--- src/rtl/lsu_pkg.sv ---
// Shared LSU types: FSM states, RV32I width codes, byte-enable patterns.
// Optional watchdog is enabled by defining LSU_TIMEOUT_EN.
package lsu_pkg;

    typedef enum logic [1:0] {
        IDLE,
        ACCESS,
        RESP,
        ERR
    } state_t;

    localparam logic [2:0] F3_B  = 3'b000;
    localparam logic [2:0] F3_H  = 3'b001;
    localparam logic [2:0] F3_W  = 3'b010;
    localparam logic [2:0] F3_BU = 3'b100;
    localparam logic [2:0] F3_HU = 3'b101;

    localparam logic [3:0] BE_B = 4'b0001;
    localparam logic [3:0] BE_H = 4'b0011;
    localparam logic [3:0] BE_W = 4'b1111;

    // Stores only know B/H/W; loads reject the three unused codes.
    function automatic logic f3_illegal(input logic wr,
                                        input logic [2:0] f3);
        logic bad;
        if (wr)
            bad = !(f3 == F3_B || f3 == F3_H || f3 == F3_W);
        else
            bad = (f3 == 3'b011 || f3 == 3'b110 || f3 == 3'b111);
        return bad;
    endfunction

endpackage

--- src/rtl/lsu_load_ext.sv ---
// Load lane select and sign/zero extension.
// Purely combinational; word is the raw memory read data.
module lsu_load_ext
    import lsu_pkg::*;
(
    input  logic [31:0] word,
    input  logic [1:0]  offset,
    input  logic [2:0]  funct3,
    output logic [31:0] data
);

    logic [7:0]  lane_b;
    logic [15:0] lane_h;

    // Pick the addressed lane, then extend according to width code.
    always_comb begin
        case (offset)
            2'd0:    lane_b = word[7:0];
            2'd1:    lane_b = word[15:8];
            2'd2:    lane_b = word[23:16];
            default: lane_b = word[31:24];
        endcase
        lane_h = offset[1] ? word[31:16] : word[15:0];
        case (funct3)
            F3_B:    data = {{24{lane_b[7]}}, lane_b};
            F3_H:    data = {{16{lane_h[15]}}, lane_h};
            F3_BU:   data = {24'd0, lane_b};
            F3_HU:   data = {16'd0, lane_h};
            default: data = word;
        endcase
    end

endmodule

--- src/rtl/lsu.sv ---
// Load/store unit: one outstanding word-bus access per request.
// Define LSU_TIMEOUT_EN to add the Mem_Ack watchdog.
module lsu
    import lsu_pkg::*;
#(
    parameter int DWIDTH  = 32,
    parameter int TIMEOUT = 255
) (
    input  logic              Clk,
    input  logic              Reset,
    input  logic              LSU_Req,
    input  logic              LSU_Write,
    input  logic [2:0]        LSU_Funct3,
    input  logic [DWIDTH-1:0] LSU_Addr,
    input  logic [DWIDTH-1:0] LSU_Store_Data,
    output logic              LSU_Busy,
    output logic              LSU_Done,
    output logic [DWIDTH-1:0] LSU_Load_Data,
    output logic              LSU_Misaligned,
    output logic              LSU_Fault,
    output logic              Mem_Req,
    output logic              Mem_We,
    output logic [DWIDTH-1:0] Mem_Addr,
    output logic [DWIDTH-1:0] Mem_Wdata,
    output logic [3:0]        Mem_Be,
    input  logic              Mem_Ack,
    input  logic [DWIDTH-1:0] Mem_Rdata
);

    state_t            state, state_nx;
    logic [DWIDTH-1:0] addr_q, wdata_q, rdata_q;
    logic [DWIDTH-1:0] wdata_d, ext_data;
    logic [3:0]        be_q, be_d;
    logic [2:0]        f3_q;
    logic              we_q, mis_q, fault_q;
    logic              illegal, misal, timeout;

    // Decode the incoming request: legality, alignment, lanes.
    always_comb begin
        illegal = f3_illegal(LSU_Write, LSU_Funct3);
        case (LSU_Funct3[1:0])
            2'b01: begin
                misal   = LSU_Addr[0];
                be_d    = BE_H << LSU_Addr[1:0];
                wdata_d = {2{LSU_Store_Data[15:0]}};
            end
            2'b10: begin
                misal   = |LSU_Addr[1:0];
                be_d    = BE_W;
                wdata_d = LSU_Store_Data;
            end
            default: begin
                misal   = 1'b0;
                be_d    = BE_B << LSU_Addr[1:0];
                wdata_d = {4{LSU_Store_Data[7:0]}};
            end
        endcase
        if (!LSU_Write)
            be_d = BE_W;
    end

`ifdef LSU_TIMEOUT_EN
    logic [7:0] wd_cnt;

    assign timeout = (wd_cnt == 8'(TIMEOUT - 1));

    // Watchdog: counts ACCESS cycles that pass without an ack.
    always_ff @(posedge Clk) begin
        if (Reset)
            wd_cnt <= 8'd0;
        else if (state == IDLE)
            wd_cnt <= 8'd0;
        else if (state == ACCESS && !Mem_Ack)
            wd_cnt <= wd_cnt + 8'd1;
    end
`else
    // TIMEOUT has no effect without the watchdog.
    logic unused_timeout;
    assign unused_timeout = ^(8'(TIMEOUT));
    assign timeout        = 1'b0;
`endif

    // State register.
    always_ff @(posedge Clk) begin
        if (Reset)
            state <= IDLE;
        else
            state <= state_nx;
    end

    // Next-state logic; requests are only looked at in IDLE.
    always_comb begin
        state_nx = state;
        unique case (state)
            IDLE:
                if (LSU_Req)
                    state_nx = (illegal || misal) ? ERR : ACCESS;
            ACCESS:
                if (Mem_Ack)
                    state_nx = RESP;
                else if (timeout)
                    state_nx = ERR;
            default:
                state_nx = IDLE;
        endcase
    end

    // Request capture and read-data capture.
    always_ff @(posedge Clk) begin
        if (Reset) begin
            addr_q  <= '0;
            wdata_q <= '0;
            rdata_q <= '0;
            be_q    <= 4'd0;
            f3_q    <= 3'd0;
            we_q    <= 1'b0;
            mis_q   <= 1'b0;
            fault_q <= 1'b0;
        end else begin
            if (state == IDLE && LSU_Req) begin
                addr_q  <= LSU_Addr;
                wdata_q <= wdata_d;
                be_q    <= be_d;
                f3_q    <= LSU_Funct3;
                we_q    <= LSU_Write;
                fault_q <= illegal;
                mis_q   <= !illegal && misal;
            end
            if (state == ACCESS) begin
                if (Mem_Ack) begin
                    rdata_q <= Mem_Rdata;
                end else if (timeout) begin
                    fault_q <= 1'b1;
                    mis_q   <= 1'b0;
                end
            end
        end
    end

    lsu_load_ext u_ext (
        .word   (rdata_q),
        .offset (addr_q[1:0]),
        .funct3 (f3_q),
        .data   (ext_data)
    );

    // Bus and pipeline outputs, all derived from state.
    always_comb begin
        LSU_Busy       = (state != IDLE);
        Mem_Req        = (state == ACCESS);
        Mem_We         = Mem_Req && we_q;
        Mem_Addr       = Mem_Req ? {addr_q[DWIDTH-1:2], 2'b00} : '0;
        Mem_Wdata      = Mem_Req ? wdata_q : '0;
        Mem_Be         = Mem_Req ? be_q : 4'd0;
        LSU_Done       = (state == RESP) || (state == ERR);
        LSU_Load_Data  = (state == RESP && !we_q) ? ext_data : '0;
        LSU_Misaligned = (state == ERR) && mis_q;
        LSU_Fault      = (state == ERR) && fault_q;
    end

endmodule

--- config.mk ---
export PLATFORM = ihp-sg13g2
export DESIGN_NAME = lsu
export DESIGN_NICKNAME = d
export VERILOG_FILES = /design/src/rtl/lsu_pkg.sv /design/src/rtl/lsu_load_ext.sv /design/src/rtl/lsu.sv
export SDC_FILE = /design/constraint.sdc
export NUM_CORES = 1
export LEC_CHECK = 0
export BUFFER_PORTS_ARGS = -buffer_cell sg13g2_buf_2
export CORE_MARGIN = 20
export CORE_UTILIZATION = 54
export DETAILED_ROUTE_END_ITERATION = 10
export PLACE_DENSITY = 0.83
export SETUP_SLACK_MARGIN = 0.1
export SLEW_MARGIN = 15
export SYNTH_ARGS = -nofsm -noshare
export SYNTH_HDL_FRONTEND = slang
export SYNTH_HIERARCHICAL = 1
export SYNTH_SLANG_ARGS = --single-unit
--- constraint.sdc ---
create_clock -name Clk -period 1.5 [get_ports Clk]
set_input_delay 0.45 -clock Clk [delete_from_list [all_inputs] [get_ports Clk]]
set_output_delay 0.45 -clock Clk [all_outputs]
set_load 0.01 [all_outputs]
; ---- After elaboration in Yosys (flattened, before gate mapping)
; Index checks and enable logic that the tools add are counted.
[word_totals]
register_bits = 108
word_cells = 67
input_bits = 104
output_inout_bits = 106
[op_classes]
n_mux = 16
n_eq_ne = 17
n_reduce_logical = 23
n_shift = 2
[ops]
columns = op, count
row1 = $pmux 32 s4, 1
row2 = $mux 32, 3
row3 = $pmux 32 s2, 1
row4 = $pmux 8 s3, 1
row5 = $mux 16, 1
row6 = $eq 3x3->1 const B, 4
row7 = $eq 2x2->1 const B, 4
row8 = $mux 4, 2
row9 = $pmux 4 s2, 1
row10 = $eq 2x1->1 const B, 3
row11 = $eq 3x1->1 const B, 2
row12 = $eq 3x2->1 const B, 2
row13 = $logic_and 1x1->1, 6
row14 = $logic_not 3->1, 2
row15 = $logic_or 1x1->1, 6
row16 = $mux 2, 3
row17 = $logic_not 2->1, 2
row18 = $pmux 2 s2, 1
row19 = $reduce_and 2->1, 2
row20 = $shl 1x2->4 const A, 1
row21 = $shl 2x2->4 const A, 1
row22 = $logic_not 1->1, 3
row23 = $ne 2x1->1 const B, 1
row24 = $ne 2x2->1 const B, 1
row25 = other kinds (4), 4

; ---- Depth between registers and ports, before layout
; Gate-level depths: netlist of run 1.
[logic_depth]
word_depth = 9
mapped_depth = 8
mapped_depth_nobuf = 5

; ---- Hierarchy
; The synthesis of run 1 kept the hierarchy.
[by_module_without_submodules]
columns = mod, n_inst, area_per_inst_um2, cells_per_inst, seq_area_each_um2
row1 = lsu, 1, 10289.4, 659, 5290.8
row2 = lsu_load_ext, 1, 1350.9, 128, 0.0

; ---- Worst setup path before layout of run 1
; OpenSTA, ideal clock, no wires.
[synth_path]
path_type = reg-to-output
start = register addr_q[0]
end = output port LSU_Load_Data[11]
arrival_ps = 949
slack_ps = 101
n_path_buf = 3
t_required_ps = 1050
path_stages_with_launch = 9
cell_sequence = dfrbpq_1 buf_16 mux2_1 a22oi_1 or2_1 buf_8 buf_16 nand3_1 and2_1
[synth_between]
elab_chain_cells = 4
word_cells_on_any_way = 6
cone_classes = eq/ne (2) / mux (3) / reduce/logical (1)
[synth_rtl]
columns = element, line_no
row1 = start: declaration, lsu.sv:31  ; logic [DWIDTH-1:0] addr_q, wdata_q, rdata_q;
row2 = start signal: assignment, lsu.sv:121  ; addr_q <= LSU_Addr;
row3 = "$eq 2x2->1, or another cell as far along", lsu_load_ext.sv:17  ; case (offset)
row4 = $pmux 8 s3 *, lsu_load_ext.sv:17
row5 = $pmux 32 s4 *, lsu_load_ext.sv:24  ; case (funct3)
row6 = net ext_data[11], lsu.sv:32  ; logic [DWIDTH-1:0] wdata_d, ext_data;
row7 = $mux 32 *, lsu.sv:156  ; LSU_Load_Data = (state == RESP && !we_q) ? ext_data : '0;
row8 = end: declaration, lsu.sv:18  ; output logic [DWIDTH-1:0] LSU_Load_Data,
; The timed path passes the listed nets; every way through them passes the cells marked *.

; ---- Final worst setup path of run 1
[layout_path]
start = register addr_q[0]
end = output port LSU_Load_Data[13]
; The elaborated chain is that of the path after synthesis.

==> results of run 1 <==
==> worst max path at each step <==
stage,from,to,slack (ns)
after CTS,addr_q[0],LSU_Load_Data[13],-0.22
after global placement,addr_q[0],LSU_Load_Data[2],-0.05
after global routing,addr_q[0],LSU_Load_Data[13],-0.32
final,addr_q[0],LSU_Load_Data[13],-0.26
after detailed placement,addr_q[0],LSU_Load_Data[4],-0.11
after floorplan,addr_q[0],LSU_Load_Data[11],0.10
==> layout make-up <==
cell class              instances  area, sq um  area share (%)
clock buffers                  17          749            4.64
clock inverters                 4         21.8           0.135
inverters                      14         76.2           0.472
multi-input cells             594         5500            34.1
flip-flops and latches        108         5310            32.9
tie cells                     110          798            4.94
repair buffers                348         3700            22.9
==> registers in the layout, indices dropped and copies added (netlist names) <==
name,count
be_q,4
rdata_q,32
mis_q,1
fault_q,1
f3_q,3
state,2
wdata_q,32
we_q,1
addr_q,32
==> metrics by stage <==
| stage | TNS [ns] | area, sq um | instances | hold slack (ns) |
|---|---|---|---|---|
| final | -7.45 | 16200 | 1195 | 0.296 |
| after global routing | -13.98 | 16200 | 1195 | 0.282 |
| after CTS | -6.44 | 15900 | 1186 | 0.297 |
| after detailed placement | -0.687 | 14500 | 1147 | 0.288 |
| after global placement | -0.219 | 14500 | 1147 | 0.282 |
| after floorplan | 0 | 12400 | 895 | 0.272 |
==> layer usage <==
metal,part of all wire (%),track usage [%]
Metal5,0.0066,0
Metal4,6.1,0.429
Metal3,41,16.7
Metal2,53,29.6
==> cells by family (layout without fill, tap and decap cells) <==
family	Yosys count	count (layout)
AOI/OAI and AO/OA	153	153
DFF	108	108
muxes	35	35
other	2	110
xor gates and xnor gates	1	1
buffers and inverters	83	383
and+or+nand+nor	405	405
==> power breakdown <==
part	internal, mW	switching [mW]
combinational	0.534	0.528
sequential	4.14	0.0831
clock	1.60	0.815
==> placed cells by master, fill, tap and decap left out, types with 4 or more instances in the layout <==
| cell | netlist | routed |
|---|---|---|
| sg13g2_a21oi_1 | 81 | 81 |
| sg13g2_a221oi_1 | 6 | 6 |
| sg13g2_a22oi_1 | 23 | 23 |
| sg13g2_and2_1 | 102 | 100 |
| sg13g2_buf_1 | 29 | 83 |
| sg13g2_buf_16 | 2 | 26 |
| sg13g2_buf_2 | 24 | 226 |
| sg13g2_buf_4 | 6 | 10 |
| sg13g2_buf_8 | 8 | 20 |
| sg13g2_dfrbpq_1 | 108 | 100 |
| sg13g2_dfrbpq_2 | 0 | 8 |
| sg13g2_inv_1 | 14 | 18 |
| sg13g2_mux2_1 | 35 | 35 |
| sg13g2_nand2_1 | 174 | 174 |
| sg13g2_nand2b_1 | 17 | 17 |
| sg13g2_nand3_1 | 15 | 15 |
| sg13g2_nand3b_1 | 8 | 8 |
| sg13g2_nor2_1 | 49 | 49 |
| sg13g2_nor2b_1 | 6 | 5 |
| sg13g2_nor2b_2 | 3 | 4 |
| sg13g2_nor3_1 | 18 | 16 |
| sg13g2_nor3_2 | 2 | 4 |
| sg13g2_o21ai_1 | 41 | 41 |
| sg13g2_tiehi | 1 | 108 |
==> worst max-delay path: cells and delay by family (launching register included) <==
kind | cells | cell delay, ns
multiplexers | 1 | 0.19
flip-flops | 1 | 0.21
buffers and inverters | 2 | 0.18
AND/OR/NAND/NOR | 3 | 0.33
AO/OA/AOI/OAI | 1 | 0.11
==> repair_timing <==
item,in CTS,in global routing
setup endpoints to repair,100,109
gates resized for setup,68,17
pin swaps,14,6
hold buffers,0,0
setup buffers,18,9
==> results.md, run 1 <==
- Result of the run: complete, but fails checks
- Violations in the final reports: fanout limit, setup timing
- Clock tree skew after final layout: 0.0132 ns
- Total global routing overflow: 0
- Library cell with the highest instance count after synthesis: sg13g2_nand2_1
- Vertical die dimension: 187 microns
- Die extent in x: 187 microns
- Cell with the largest stage delay on the worst path: sg13g2_dfrbpq_2
- Number of global-route vias before repair: 6411
- Final core occ: 76.8%
- Antenna Violating Nets Remaining: 0
- Routability cong.: 0.574
- Library cell occupying the most area in the post-synthesis netlist: sg13g2_dfrbpq_1
- Share of final-layout standard cells stronger than drive strength 1: 25.6%
- Yosys warning total: 4
- Xor and xnor fraction of the mapped netlist area: 0.125%
- Part of the Yosys area used for sequential elements: 45.5%
- Routed Metal4 length: 1850 microns
- Critical setup path kind: reg2out
- Total power draw: 7.71 mW
- Share of Yosys cell area claimed by the top area cell type: 45.5%
- Vias per cell: 5.54
- Final Hold Vio Count: 0
- Max Clk Rate: 568 MHz
- Power Dens Cells: 477 mW/mm^2
- Sink count of the clock tree: 108
- Kind of end point of the critical path: output pin
- Max-cap viol count: 0
- Cts bufs inserted: 17
- Max VDD drop: 0.0171 V
- Setup slack, reg-to-reg: 0.20 ns
- Delay contributed by the slowest stage of the critical path: 0.21 ns
- Final Cycle Share: 117%
- Layout filler cell count: 912
- Min Clock Period, post-route: 1.76 ns
- Start point of the worst min-delay path: mis_q
- Count of state elements after synthesis: 108
- Aggregate routed wire length: 30200 microns
- Maximum number of buffers from clock root to sink: 2
- Global-route wire length before repair: 44200 microns
- Synthesized-area fraction occupied by ao, oa, aoi and oai cells: 12.6%
- Reg2Reg Launch Point: state[0]
- Worst slew slack as a fraction of its limit: 89.2%
- Vias after detailed routing: 6622
- Area of the core: 0.0210 sq mm
- Post-Syn Instances: 787
- Number of setup violations in the final report: 67
- GRT Util Overall: 11.3%
- Required time at the worst-slack endpoint: 1.05 ns
- Syn-to-layout area delta: 38.7%
- Count of unique library cells instantiated by Yosys: 34
- Root buffer cell: sg13g2_buf_8
- Wire length the detailed router placed on Metal2: 16000 microns
- Endpoint of the worst register-to-register path: rdata_q[30]
- # diodes: 0
- Cell-by-cell trace of the critical path: mux2_1 > a22oi_1 > or2_2 > buf_8 > nand3_1 > and2_1 > buf_2
- IO Pins: 210
- Worst hold path depth: 2
- WL Metal3: 12300 microns
- Combinational family with the most area after synthesis: simple AND/OR/NAND/NOR gates
- Detailed Routing Iterations Pass 1: 5
- Routed len/inst: 25.3 microns
- First DRT Iteration DRCs: 528
- Maximum fanout encountered on the critical timing path: 8
- Mean instance size in the synthesized netlist: 14.8 sq um
- Worst-path clk slew: 0.03 ns
- Overall die area: 0.0349 sq mm
- Flip-flop cell with the highest count after synthesis: sg13g2_dfrbpq_1
- Number of cell instances on the worst register-to-register path: 9
- Total Nets Final: 1297
- Basic-gate share of the synthesized area counting and, or, nand and nor cells: 28.7%
- Measured slew at the worst slew-check pin: 0.271 ns
- Hold path endpoint: mis_q
- Top post-synthesis cells by count: sg13g2_nand2_1, sg13g2_dfrbpq_1, sg13g2_and2_1
- CP Launch Type: register
- Number of placement rows: 38
- Worst slack after detailed placement: -0.105 ns
- Mapped cell area: 0.0116 sq mm
- Setup repair after global routing missed its margin: yes
- Final Slew Violations: 0
- # DRC: 0
- HPWL after detailed placement: 23500 microns
- TAP cells: 0
- Effective utilization at floorplan: 55.4%
- Deepest level of the CTS H-tree: 4
- HP Class: reg2reg
- CTS tree: built
- Pin count of the biggest net entering global routing: 17
- Lkg Pwr: 436 nW
- Worst skew pair latency: 0.30 ns
- Input/output buffers: 207
- Mux share of post-synthesis cell area: 5.46%
- Arrival @ worst endpoint: 1.31 ns
- Area contributors post-synth: sg13g2_dfrbpq_1, sg13g2_nand2_1, sg13g2_and2_1
- Initial antenna violation count: 0
- Max-fanout violation count: 1
- Worst setup margin: -0.261 ns
No activity file was read; power rests on OpenSTA's default activity.
==> inputs of run 2 (changes only) <==
CORE_UTILIZATION = 48   (was 54)
PLACE_DENSITY = 0.78   (was 0.83)
clock period = 1.4 ns   (was 1.5 ns; I/O delays follow)
==> results.md, run 2 (synthesized netlist as in run 1, its figures left out) <==
- Commonest cells after routing, fill and taps aside: sg13g2_buf_2, sg13g2_nand2_1, sg13g2_tiehi
- Cts bufs inserted: 17 (unchanged)
- Cell with the largest stage delay on the worst path: sg13g2_dfrbpq_2
- First DRT Iteration DRCs: 335 (-37%)
- Max Clk Rate: 592 MHz
- Routability cong.: 0.588 (+2.3%)
- CTS tree: built
- Kind of end point of the critical path: output pin
- Measured slew at the worst slew-check pin: 0.189 ns (-0.0829 ns)
- Timing startpoint of the critical path: addr_q[0]
- Count of placed standard cells including taps: 1143 (-0.35%)
- Aggregate routed wire length: 28700 microns (-5.0%)
- Number of buffers and inverters on the critical path: 3 (+1)
- Power Dens Cells: 525 mW/mm^2 (+9.9%)
- Root buffer cell: sg13g2_buf_8
- Clock tree skew after final layout: 0.00381 ns (-0.00936 ns)
- Cell-by-cell trace of the critical path: buf_1 > buf_8 > nor2b_2 > a22oi_1 > o21ai_1 > and2_1 > buf_2
- Number of cell instances on the worst register-to-register path: 9 (unchanged)
- Total Nets Final: 1283 (-1.1%)
- Number of placement rows: 40 (+5.3%)
- Pin count of the biggest net entering global routing: 17 (unchanged)
- Result of the run: complete, but fails checks
- Maximum number of buffers from clock root to sink: 2 (unchanged)
- Initial antenna violation count: 0 (unchanged)
- Number of setup violations in the final report: 98 (+46%)
- Layout filler cell count: 1285 (+41%)
- Overall die area: 0.0383 sq mm (+9.8%)
- Routed len/inst: 24.1 microns (-4.7%)
- Critical setup path kind: reg2out
- Vias after detailed routing: 6399 (-3.4%)
- Worst-path clk slew: 0.03 ns (about the same)
- Min Clock Period, post-route: 1.69 ns
- Gate family responsible for the most delay along the worst path: simple AND/OR/NAND/NOR gates
- Max-cap viol count: 0 (unchanged)
- Number of hold buffers added after cts: 0 (unchanged)
- Number of global-route vias before repair: 6419 (+0.12%)
- Worst slew slack as a fraction of its limit: 92.5% (+3.3 points)
- Reg2Reg Launch Point: state[0]
- Cell Area, Placed: 0.0145 sq mm (-0.11%)
- Regs by FF count: addr_q x32, rdata_q x32, wdata_q x32
- Count of non-filler cells in the finished layout: 1192 (-0.25%)
- IO Pins: 210 (unchanged)
- Final Slew Violations: 0 (unchanged)
- Delay contributed by the slowest stage of the critical path: 0.21 ns (about the same)
- Share of final-layout standard cells stronger than drive strength 1: 24.7% (-0.86 points)
- Worst setup margin: -0.290 ns (-0.0285 ns)
- Syn-to-layout area delta: 34.7%
- Violations in the final reports: fanout limit, setup timing
- CP Launch Type: register
- TAP cells: 0 (unchanged)
- Input/output buffers: 207 (unchanged)
- Final Cycle Share: 121%
- Setup repair after global routing missed its margin: yes
- Max VDD drop: 0.00570 V (-67%)
- Lkg Pwr: 576 nW (+32%)
- Start point of the worst min-delay path: LSU_Addr[11]
- Stages on worst setup path: 7 (unchanged)
- Worst slack after detailed placement: -0.0643 ns (+0.0409 ns)
- HPWL after detailed placement: 23700 microns (+0.86%)
- # diodes: 0 (unchanged)
- # DRC: 0 (unchanged)
- Antenna Violating Nets Remaining: 0 (unchanged)
- Most frequent standard cell in the layout excluding fill and tap cells: sg13g2_buf_2
- Vias per cell: 5.37 (-3.1%)
- Arrival @ worst endpoint: 1.27 ns (-0.04 ns)
- Max-fanout violation count: 1 (unchanged)
- Detailed Routing Iterations Pass 1: 5 (unchanged)
- HP Class: in2reg
- Final Hold Vio Count: 0 (unchanged)
- Worst hold path depth: 3 (+1)
- Vertical die dimension: 196 microns (+4.8%)
- Area of all placed cells without fillers: 0.0157 sq mm (-2.9%)
- GRT Util Overall: 9.95% (-1.4 points)
- Maximum fanout encountered on the critical timing path: 7 (-1)
- Deepest level of the CTS H-tree: 4 (unchanged)
- Required time at the worst-slack endpoint: 0.98 ns (-0.07 ns)
- Effective utilization at floorplan: 49.5% (-5.9 points)
- Worst skew pair latency: 0.30 ns (about the same)
- Sink count of the clock tree: 108 (unchanged)
- Die extent in x: 196 microns (+4.8%)
- Global-route wire length before repair: 43900 microns (-0.55%)
- Area of the core: 0.0235 sq mm (+12%)
- Total global routing overflow: 0 (unchanged)
[run 2: worst paths after layout]
| check | to | slack (ns) |
|---|---|---|
| max | LSU_Load_Data[2] | -0.29 |
| min | addr_q[11] | 0.29 |
| max reg2reg | rdata_q[9] | 0.09 |
| min reg2reg | addr_q[11] | 0.29 |
[run 2: worst reg2reg max path, delay by kind of cell, from the launching register on]
kind            cells  stage delay [ns]
compound gates      1             0.08
simple gates        3             0.39
flops               1             0.20
buf+inv             5             0.51
[run 2: final cells by class]
cell class / count / area, sq um / share of cell area, %
Sequential cell: 108 / 5300 / 33.8
Multi-Input combinational cell: 594 / 5500 / 35.1
Tie cell: 110 / 798 / 5.09
Clock buffer: 28 / 829 / 5.29
Timing Repair Buffer: 334 / 3150 / 20.1
Clock inverter: 4 / 21.8 / 0.139
Inverter: 14 / 76.2 / 0.486
[run 2: per-stage QoR]
step	power, mW	TNS, ns	hold slack [ns]	utilization [%]
final	8.22	-14.46	0.289	66.7
after global routing	8.51	-23.94	0.258	66.7
after floorplan	5.13	0	0.272	-
after global placement	5.47	-0.0551	0.282	61.7
after CTS	8.26	-18.11	0.271	66.3
after detailed placement	5.49	-0.442	0.285	61.7
[run 2: power breakdown]
group | internal, mW | switching, mW
sequential | 4.43 | 0.0848
combinational | 0.468 | 0.531
clock | 1.81 | 0.897
total | 6.71 | 1.51
[run 2: repair_timing]
action                     CTS  global route
pin swaps                    9             3
setup endpoints to repair  102           123
gates resized for setup     38            10
setup buffers               10             7
[run 2: metal layers]
layer / global-route usage, % / up-vias / routed length [microns]
Metal1: - / 3365 / -
Metal4: 0.506 / 4 / 1410
Metal3: 15.2 / 183 / 12200
Metal2: 25.3 / 2847 / 15100
Metal5: 0 / - / 25
==> inputs of run 3 (changes only) <==
CELL_PAD_IN_SITES_DETAIL_PLACEMENT = 1   (was default)
CELL_PAD_IN_SITES_GLOBAL_PLACEMENT = 1   (was default)
CORE_UTILIZATION = 37   (was 48)
PLACE_DENSITY = default   (was 0.78)
PLACE_DENSITY_LB_ADDON = 0.1   (was default)
==> results.md, run 3 (synthesized netlist as in run 1, its figures left out) <==
- Violations in the final reports: fanout limit, setup timing
- Final Hold Vio Count: 0 (unchanged)
- Final Slew Violations: 0 (unchanged)
- Result of the run: complete, but fails checks
- Vias per cell: 5.27 (-1.7%)
- Sink count of the clock tree: 108 (unchanged)
- GRT Util Overall: 9.01% (-0.94 points)
- Share of final-layout standard cells stronger than drive strength 1: 25.1% (+0.36 points)
- Routability cong.: 0.571 (-2.9%)
- Input/output buffers: 207 (unchanged)
- Routed len/inst: 26.8 microns (+11%)
- TAP cells: 0 (unchanged)
- Routed Metal4 length: 577 microns (-59%)
- Critical setup path kind: reg2out
- Number of setup violations in the final report: 100 (+2.0%)
- Layout filler cell count: 2257 (+76%)
- Number of global-route vias before repair: 6897 (+7.4%)
- Count of non-filler cells in the finished layout: 1199 (+0.59%)
- Antenna Violating Nets Remaining: 0 (unchanged)
- Effective utilization at floorplan: 37.8% (-12 points)
- Vias after detailed routing: 6324 (-1.2%)
- Max-cap viol count: 0 (unchanged)
- Detailed Routing Iterations Pass 1: 4 (-1)
- Max Clk Rate: 589 MHz (-0.40%)
- Max VDD drop: 0.00954 V (+67%)
- Arrival @ worst endpoint: 1.28 ns (about the same)
- Total Nets Final: 1290 (+0.55%)
- Worst setup margin: -0.296 ns (-0.00682 ns)
- Min Clock Period, post-route: 1.70 ns (+0.00682 ns)
- Worst hold margin: 0.289 ns (+0.000641 ns)
- Root buffer cell: sg13g2_buf_8
- IO Pins: 210 (unchanged)
- Max-fanout violation count: 1 (unchanged)
- Setup repair after global routing missed its margin: yes
- Most frequent standard cell in the layout excluding fill and tap cells: sg13g2_buf_2
- Overall die area: 0.0473 sq mm (+23%)
- Hold path endpoint: rdata_q[19]
- Initial antenna violation count: 0 (unchanged)
- Regs by FF count: addr_q x32, rdata_q x32, wdata_q x32
- Worst slew slack as a fraction of its limit: 89.5% (-2.9 points)
- Worst skew pair latency: 0.30 ns (about the same)
- CP Launch Type: register
- Total global routing overflow: 0 (unchanged)
- WL Metal3: 14400 microns (+18%)
- Maximum fanout encountered on the critical timing path: 5 (-2)
- Vertical die dimension: 217 microns (+11%)
- Setup slack, reg-to-reg: 0.11 ns (+0.02 ns)
- CTS tree: built
- HP Class: in2reg
- Pin count of the biggest net entering global routing: 17 (unchanged)
- Measured slew at the worst slew-check pin: 0.262 ns (+0.0735 ns)
- Final Cycle Share: 121% (+0.49 points)
- Deepest level of the CTS H-tree: 4 (unchanged)
- Reg2Reg Launch Point: state[0]
- Worst hold path depth: 3 (unchanged)
- Number of placement rows: 46 (+15%)
- Multi-input combinational cell area: 0.00550 sq mm (+0.13%)
- Global-route wire length before repair: 48800 microns (+11%)
- Die extent in x: 217 microns (+11%)
- Number of cell instances on the worst register-to-register path: 7 (-2)
- Worst-path clk slew: 0.03 ns (about the same)
- # diodes: 0 (unchanged)
- Required time at the worst-slack endpoint: 0.98 ns (about the same)
- Kind of end point of the critical path: output pin
- Wire length the detailed router placed on Metal2: 17200 microns (+14%)
- Start point of the worst min-delay path: Mem_Rdata[19]
- Aggregate routed wire length: 32200 microns (+12%)
- Count of placed standard cells including taps: 1155 (+1.0%)
- HPWL after detailed placement: 26700 microns (+13%)
- Area of the core: 0.0308 sq mm (+31%)
- # DRC: 0 (unchanged)
- Flip-flop and latch area: 0.00530 sq mm (about the same)
- Cts bufs inserted: 17 (unchanged)
- Endpoint of the worst register-to-register path: rdata_q[24]
- Syn-to-layout area delta: 35.2%
- Number of hold buffers added after cts: 0 (unchanged)
- Lkg Pwr: 911 nW (+58%)
- Total power draw: 8.30 mW (+0.94%)
- Power Dens Cells: 527 mW/mm^2 (+0.52%)
- Setup Total Neg Slack: -21.90 ns (-7.43 ns)
- Clock tree skew after final layout: 0.0109 ns (+0.00714 ns)
- First DRT Iteration DRCs: 240 (-28%)
- Commonest cells after routing, fill and taps aside: sg13g2_buf_2, sg13g2_nand2_1, sg13g2_tiehi
- Maximum number of buffers from clock root to sink: 2 (unchanged)
- Worst slack after detailed placement: -0.0261 ns (+0.0382 ns)
[run 3: cell count changes in the layout (fill, tap and decap cells not counted), moves of 2 or more]
cell and change:
sg13g2_buf_1 +2, sg13g2_buf_2 +9, sg13g2_buf_4 -6, sg13g2_buf_8 +2
[run 3: through the flow]
step	instance area [sq um]	utilization, %
after floorplan	12400	-
after global placement	14600	47.3
after detailed placement	14600	47.3
after CTS	15600	50.6
after global routing	15700	51.1
final	15700	51.1
[run 3: cell type report]
type | instances | area share, %
flip-flops and latches | 108 | 33.7
tie cells | 110 | 5.07
inverters | 14 | 0.484
clock buffers | 28 | 5.27
clock inverters | 4 | 0.138
repair buffers | 341 | 20.4
multi-input cells | 594 | 35.0
[run 3: how the worst max path moves through the flow]
stage,from,end,slack (ns),cells past startpoint
final,addr_q[0],LSU_Load_Data[31],-0.30,8
after global placement,addr_q[0],LSU_Load_Data[2],-0.002,6
after global routing,addr_q[0],LSU_Load_Data[8],-0.40,7
after detailed placement,addr_q[0],LSU_Load_Data[11],-0.03,7
after floorplan,addr_q[0],LSU_Load_Data[11],0.06,8
after CTS,addr_q[0],LSU_Load_Data[11],-0.29,7
[run 3: power by group]
part           switching [mW]  internal, mW
clock                   0.946          1.81
combinational           0.549         0.476
sequential             0.0874          4.43
total                    1.58          6.72
[run 3: worst max-delay path, stage by stage, from the launching register on]
cell and delay, ns:
sg13g2_dfrbpq_2 0.21, sg13g2_mux2_1 0.15, sg13g2_a22oi_1 0.08, sg13g2_buf_1 0.08, sg13g2_buf_1 0.07, sg13g2_or2_2 0.13
sg13g2_a22oi_1 0.08, sg13g2_and2_1 0.10, sg13g2_buf_2 0.08
[run 3: repair_timing]
| action | CTS | global route |
|---|---|---|
| pin swaps | 6 | 13 |
| setup endpoints to repair | 117 | 132 |
| resized for setup | 29 | 16 |
| setup buffers | 8 | 4 |
[run 3: layer usage]
layer / vias up / track usage [%] / share of wire, %
Metal3: 64 / 14.5 / 45
Metal5: - / 0 / 0
Metal4: 0 / 0 / 1.8
Metal2: 2882 / 22.4 / 53
Metal1: 3378 / - / -
